### src/rtl/mult8x8_seq.sv
`default_nettype none
// ============================================================================
// Module   : mult8x8_seq
// Purpose  : Sequential unsigned (2*HALF)x(2*HALF) multiplier. One HALFxHALF
//            partial-product multiplier is reused over four cycles, one nibble
//            pair per cycle. Each partial is placed by a shift and summed
//            into a 4*HALF-bit accumulator.
// Ports    : clk        - system clock, rising edge
//            reset_a    - asynchronous active-low reset
//            start      - request, sampled only in IDLE
//            dataa/b    - operands, latched when start is accepted
//            product    - result register, updated only on completion
//            done       - one-cycle completion pulse
//            busy       - high while computing (CALC)
//            input_sel  - {A nibble, B nibble} select, 0 = low, 1 = high
//            shift_sel  - partial placement: 00 none, 01 HALF, 10 2*HALF
//            state_out  - 00 IDLE, 01 CALC, 10 DONE
// Revision : 1.0 - initial release
// ============================================================================
module mult8x8_seq #(
    parameter int HALF = 4
) (
    input  logic                clk,
    input  logic                reset_a,
    input  logic                start,
    input  logic [2*HALF-1:0]   dataa,
    input  logic [2*HALF-1:0]   datab,
    output logic [4*HALF-1:0]   product,
    output logic                done,
    output logic                busy,
    output logic [1:0]          input_sel,
    output logic [1:0]          shift_sel,
    output logic [1:0]          state_out
);

    localparam int OPW = 2 * HALF;
    localparam int PW  = 4 * HALF;

    typedef enum logic [1:0] {
        S_IDLE = 2'b00,
        S_CALC = 2'b01,
        S_DONE = 2'b10
    } state_t;

    state_t             r_state;
    state_t             w_state_nxt;
    logic [1:0]         r_count;
    logic [OPW-1:0]     r_opa;
    logic [OPW-1:0]     r_opb;
    logic [PW-1:0]      r_acc;
    logic [PW-1:0]      r_product;

    logic [HALF-1:0]    w_a_nib;
    logic [HALF-1:0]    w_b_nib;
    logic [OPW-1:0]     w_partial;
    logic [PW-1:0]      w_partial_ext;
    logic [PW-1:0]      w_shifted;
    logic [PW-1:0]      w_sum;

    // ------------------------------------------------------------------
    // FSM state register
    // ------------------------------------------------------------------
    always_ff @(posedge clk or negedge reset_a) begin
        if (!reset_a) begin
            r_state <= S_IDLE;
        end else begin
            r_state <= w_state_nxt;
        end
    end

    // ------------------------------------------------------------------
    // Next state and decoded outputs
    // ------------------------------------------------------------------
    always_comb begin
        w_state_nxt = r_state;
        busy        = 1'b0;
        done        = 1'b0;
        input_sel   = 2'b00;
        shift_sel   = 2'b00;
        case (r_state)
            S_IDLE: begin
                if (start) begin
                    w_state_nxt = S_CALC;
                end
            end
            S_CALC: begin
                busy      = 1'b1;
                // The count value doubles as the {A,B} nibble select.
                input_sel = r_count;
                case (r_count)
                    2'd0:    shift_sel = 2'b00;
                    2'd3:    shift_sel = 2'b10;
                    default: shift_sel = 2'b01;   // cross terms share weight HALF
                endcase
                if (r_count == 2'd3) begin
                    w_state_nxt = S_DONE;
                end
            end
            S_DONE: begin
                done        = 1'b1;
                w_state_nxt = S_IDLE;
            end
            default: begin
                w_state_nxt = S_IDLE;
            end
        endcase
    end

    // ------------------------------------------------------------------
    // Partial product datapath
    // ------------------------------------------------------------------
    assign w_a_nib = input_sel[1] ? r_opa[OPW-1:HALF] : r_opa[HALF-1:0];
    assign w_b_nib = input_sel[0] ? r_opb[OPW-1:HALF] : r_opb[HALF-1:0];

    assign w_partial     = {{HALF{1'b0}}, w_a_nib} * {{HALF{1'b0}}, w_b_nib};
    assign w_partial_ext = {{OPW{1'b0}}, w_partial};

    always_comb begin
        w_shifted = w_partial_ext;
        case (shift_sel)
            2'b01:   w_shifted = w_partial_ext << HALF;
            2'b10:   w_shifted = w_partial_ext << OPW;
            default: w_shifted = w_partial_ext;
        endcase
    end

    // The first partial restarts the sum, so no separate clear cycle is needed.
    assign w_sum = ((r_count == 2'd0) ? {PW{1'b0}} : r_acc) + w_shifted;

    // ------------------------------------------------------------------
    // Operand latch, step counter, accumulator and result register
    // ------------------------------------------------------------------
    always_ff @(posedge clk or negedge reset_a) begin
        if (!reset_a) begin
            r_count   <= 2'd0;
            r_opa     <= '0;
            r_opb     <= '0;
            r_acc     <= '0;
            r_product <= '0;
        end else begin
            case (r_state)
                S_IDLE: begin
                    if (start) begin
                        r_opa   <= dataa;
                        r_opb   <= datab;
                        r_count <= 2'd0;
                    end
                end
                S_CALC: begin
                    r_acc   <= w_sum;
                    r_count <= r_count + 2'd1;   // wraps to 0 after step 3
                    if (r_count == 2'd3) begin
                        r_product <= w_sum;
                    end
                end
                default: begin
                end
            endcase
        end
    end

    assign product   = r_product;
    assign state_out = r_state;

endmodule
`default_nettype wire

### config.mk
export PLATFORM = ihp-sg13g2
export DESIGN_NAME = mult8x8_seq
export DESIGN_NICKNAME = d
export VERILOG_FILES = /design/src/rtl/mult8x8_seq.sv
export SDC_FILE = /design/constraint.sdc
export NUM_CORES = 1
export LEC_CHECK = 0
export BUFFER_PORTS_ARGS = -buffer_cell sg13g2_buf_2
export CAP_MARGIN = 20
export CORE_MARGIN = 35
export CORE_UTILIZATION = 30
export DETAILED_ROUTE_END_ITERATION = 8
export SETUP_SLACK_MARGIN = 0.05
export SLEW_MARGIN = 20
export SYNTH_ARGS = -nofsm -noshare
export SYNTH_HDL_FRONTEND = slang
export SYNTH_SLANG_ARGS = --single-unit
### constraint.sdc
create_clock -name clk -period 3.6 [get_ports clk]
set_input_delay 0.36 -clock clk [delete_from_list [all_inputs] [get_ports clk]]
set_output_delay 0.36 -clock clk [all_outputs]
set_load 0.03 [all_outputs]
After elaboration in Yosys (flattened, before gate mapping)
Cells that the tools add are included.
Widths: inputs -> output; s select.
{"block": "word_totals", "inputBits": 19, "out_inout_bits": 24, "regBits": 52, "word_cells": 37}
{"block": "classes", "n_mul": 1, "reduce_logical": 7, "n_addsub": 2, "n_eq_ne": 7, "n_mux": 14}
{"cell": "$pmux 16 s2", "count": 1}
{"cell": "$add 16x16->16", "count": 1}
{"cell": "$mux 16", "count": 1}
{"cell": "$pmux 2 s2", "count": 3}
{"cell": "$mux 2", "count": 5}
{"cell": "$mul 4x4->8", "count": 1}
{"cell": "$mux 4", "count": 2}
{"cell": "$reduce_and 2->1", "count": 4}
{"cell": "$eq 2x2->1 const B", "count": 3}
{"cell": "$eq 2x1->1 const B", "count": 2}
{"cell": "$logic_not 2->1", "count": 2}
{"cell": "$ne 2x2->1 const B", "count": 2}
{"cell": "$add 2x1->2 const B", "count": 1}
{"cell": "$mux 1", "count": 2}
{"cell": "$reduce_bool 2->1", "count": 1}

Depth between registers and ports, before layout
{"block": "depth", "ltp_word": 6, "ltp_mapped": 26, "ltp_nobuf": 21}

Least setup slack after synthesis
Ideal clock, no wire load.
{"block": "synth_path", "path_type": "register to register", "startpoint": "register r_state[0], in the netlist state_out[0]", "endpoint": "register r_product[14], in the netlist product[14]", "n_path_buf": 6, "path_stages_with_launch": 26, "arrival_ps": 3275, "synth_period_minus_slack_ps": 3393, "slack_ps": 207, "setup_ps": 119, "path_cell_list": "dfrbpq_1 -> buf_8 -> nand3b_1 -> buf_8 -> mux2_1 -> buf_4 -> nor2_1 -> a221oi_1 -> and4_1 -> buf_4 -> or4_1 -> buf_4 -> o21ai_1 -> or3_1 -> o21ai_1 -> buf_4 -> nor2_2 -> a22oi_1 -> o21ai_1 -> nor4_2 -> nor4_1 -> or4_1 -> a21o_1 -> a21oi_2 -> xnor2_1 -> mux2_1"}
{"block": "synth_between", "elab_chain_cells": 6}
{"item": "start, declared", "line_no": "45", "text": "state_t r_state;"}
{"item": "start signal, assigned", "line_no": "67", "text": "r_state <= w_state_nxt;"}
{"item": "$eq 2x1->1 *", "line_no": "80, 141"}
{"item": "$mux 2", "line_no": "80", "text": "case (r_state)"}
{"item": "$mux 4, on equally long branches", "line_no": "112, 113"}
{"item": "$mul 4x4->8", "line_no": "115", "text": "assign w_partial = {{HALF{1'b0}}, w_a_nib} * {{HALF{1'b0}}, w_b_nib};"}
{"item": "$pmux 16 s2", "line_no": "120", "text": "case (shift_sel)"}
{"item": "$add 16x16->16", "line_no": "128", "text": "assign w_sum = ((r_count == 2'd0) ? {PW{1'b0}} : r_acc) + w_shifted;"}
{"item": "end signal, assigned", "line_no": "153", "text": "r_product <= w_sum;"}
{"item": "end, declared", "line_no": "51", "text": "logic [PW-1:0] r_product;"}
Every way passes the cells marked *; elsewhere a longest branch is shown, timed or not.
A chain may end at the register's enable or synchronous reset.

Worst setup path after layout
Ends and elaborated chain as after synthesis.

==> impl_metrics.ini <==
[worst_hold_path]
hp-class = register to register
worst_hold_path.num_cells = 2
hold_start = product[1]$_DFFE_PN0P_

[grt]
grt_start_max_net_pins = 9
globalRoute.totalOverflow = 0
grt_antenna_before_repair = 0
grt_pass1_wl_um = 23910
grt_pass1_vias = 3623
grt.total_usage_pct = 3.961

[finish]
layout.nets = 607
filler_cell_count = 1550
final_util_pct = 33.84
antenna-diode-count = 0
syn_to_final_growth_pct = 10.13
drive_above_1_share_pct = 14.07

[clock_network]
cts_tree = done
clock-sinks = 52
clk_transition_reported_paths_ns = 0.03
cts-root-to-sink-buffers = 2
clk_latency_ns = 0.18
tritoncts.num_buffers = 9
htree_num_levels = 3
ctsRootBufferMaster = sg13g2_buf_8
postCtsHoldBufs = 0

[timing]
timing.slew.headroom_pct = 78.72
finalHoldViolations = 0
unrepaired_setup_endpoints_after_global_routing = no
max_fanout_violation_count = 0
post-route-period-util_pct = 94.16
max_clock_freq_ghz = 0.2950
fin_hold_ws_ns = 0.2813
post-route-min-period_ns = 3.390
max_clock_skew_ns = 0.001216
timing.final.max_slew_violations = 0
worstMarginPinSlew_ns = 0.5337
setup-violations-final = 0

[drt]
drt-initial-drc-count = 235
first_pass_iteration_count_of_the_detailed_router = 4
avgViaCountPerCell = 6.490
postRouteWirelength_um = 15350
wl_per_cell_um = 26.02
via_count_of_the_routed_design = 3829
drcViolationCount = 0
antenna_left = 0

[placement]
detailed_place_hpwl_um = 12130
numPortBuffers = 42
routabilityCongestion = 0.5186

[setup_path]
critical_setup_path_kind = register to register
cp-end-kind = register
setup.worst_path.start = state_out[0]$_DFFE_PN0P_
worst_r2r_startpoint = state_out[0]$_DFFE_PN0P_
setup.worst_path.start_class = register
arrival_ns = 3.45
cp_data_required_time_ns = 3.66
cell_count_of_the_worst_reg_to_reg_path = 22
largest_fanout_on_the_critical_path = 8

[synth]
synth_fp_nets = 527
netlist.area_leader.share_pct = 35.47
seq_area_frac_synth_pct = 35.47
ys.warnings.count = 1
ys_top_cells_by_area = sg13g2_dfrbpq_1 35%, sg13g2_o21ai_1 8.2%, sg13g2_mux2_1 7.6%, sg13g2_nand2_1 7.2%, sg13g2_a21oi_1 3.3%
synth.distinct_cells = 34
synth_commonest_cells = 71 x sg13g2_nand2_1, 65 x sg13g2_o21ai_1, 52 x sg13g2_dfrbpq_1
post_synth_inst_count = 508
synth_flop_cell = sg13g2_dfrbpq_1
post_synth_top_area_cell = sg13g2_dfrbpq_1
post_synth.cell_area_avg_um2 = 14.14
synth.cell_area_um2 = 7181
ys_ff_latch = 52
synth_most_common_cell = sg13g2_nand2_1

[floorplan]
die_width_um = 224.7
tapCellCount = 0
fp.coreArea_um2 = 23370
dieArea_um2 = 50500
placement_rows = 40
initial_utilization_pct = 30.73
io_pins = 43
chipHeight_um = 224.7

[status]
outcome = complete, no violations

[run]
number_of_max_capacitance_violations_reported = 0
## stage by stage
stage          cells  setup TNS (ns)  worst slack, ns  area [µm²]
2_1_floorplan    508               0           0.2068        7181
3_3_place_gp     551               0           0.1150        7421
3_5_place_dp     551         -0.2916          -0.1100        7421
4_1_cts          570               0          0.05977        7709
5_1_grt          590               0          0.01197        7909
6_report         590               0           0.2101        7909
## sequential cells by signal, summed over array words and instances, names as in the netlist
register   flops
product       16
r_opb          8
r_acc         16
r_opa          8
state_out      2
r_count        2
## what timing repair did
item	in CTS	in global routing
pin swaps	3	16
resized for setup	0	18
hold endpoints to repair	0	0
setup buffers	6	20
endpoints found under the setup margin	6	10
## kinds of logic (layout without fill, tap and decap cells)
family / after synthesis / count (layout) / share of synthesized area [%]
AO/OA/AOI/OAI: 124 / 124 / 17.30
multiplexers: 32 / 32 / 8.136
flip-flops: 52 / 52 / 35.47
buffers and inverters: 71 / 153 / 8.641
XOR/XNOR: 26 / 26 / 5.256
AND/OR/NAND/NOR: 203 / 203 / 25.19
## per-layer routing
| metal | global-route usage [%] | wire, µm | part of all wire (%) | up-vias |
|---|---|---|---|---|
| Metal4 | 0.2025 | 744 | 4.8 | 0 |
| Metal5 | 0 | 0 | 0 | - |
| Metal2 | 9.257 | 7330 | 48 | 1732 |
| Metal1 | - | - | - | 1950 |
| Metal3 | 6.641 | 7275 | 47 | 147 |
## critical path: stages, from the launching register on
cell             delay (ns)
sg13g2_dfrbpq_2        0.22
sg13g2_nand3b_1        0.10
sg13g2_buf_4           0.10
sg13g2_mux2_2          0.19
sg13g2_buf_1           0.15
sg13g2_nand3_1         0.15
sg13g2_o21ai_1         0.12
sg13g2_and4_2          0.26
sg13g2_or4_1           0.16
sg13g2_o21ai_1         0.13
sg13g2_or3_1           0.19
sg13g2_o21ai_1         0.11
sg13g2_buf_2           0.13
sg13g2_nor2_2          0.04
sg13g2_a22oi_1         0.08
sg13g2_o21ai_1         0.13
sg13g2_nor4_2          0.20
sg13g2_nor4_1          0.09
sg13g2_or4_1           0.23
sg13g2_a21o_1          0.15
sg13g2_a21oi_2         0.11
sg13g2_xnor2_1         0.12
sg13g2_mux2_1          0.11
## cells in the final DEF, fill, tap and decap left out, drive strengths merged
master	instances
xnor2	15
nand2	71
or3	4
nor3	10
o21ai	65
or2	6
mux2	32
xor2	11
nand3	18
and4	6
and3	5
a221oi	8
nor2b	7
a22oi	13
nand3b	8
a21oi	29
or4	2
nand2b	12
nor2	31
dfrbpq	52
inv	29
and2	11
nand4	6
a21o	9
buf	124
nor4	6
## worst paths after layout
kind / end / slack [ns]
worst max-delay path: product[14]$_DFFE_PN0P_ / 0.21
worst min-delay path: product[1]$_DFFE_PN0P_ / 0.28
worst max register to register: product[14]$_DFFE_PN0P_ / 0.21
worst min register to register: product[1]$_DFFE_PN0P_ / 0.28
max in group asynchronous: product[13]$_DFFE_PN0P_ / 2.38
min in group asynchronous: r_acc[8]$_DFFE_PN0P_ / 0.39
## layout make-up
type	count	area [µm²]	share of cell area, %
Clock buffer	9	212.3	2.684
Sequential cell	52	2553	32.28
Inverter	25	136.1	1.721
Timing Repair Buffer	115	932.6	11.79
Clock inverter	4	21.77	0.2753
Multi-Input combinational cell	385	4053	51.25
Power is not shown: default switching activity piles up to over one toggle a cycle in this logic, so the estimate is an artifact.
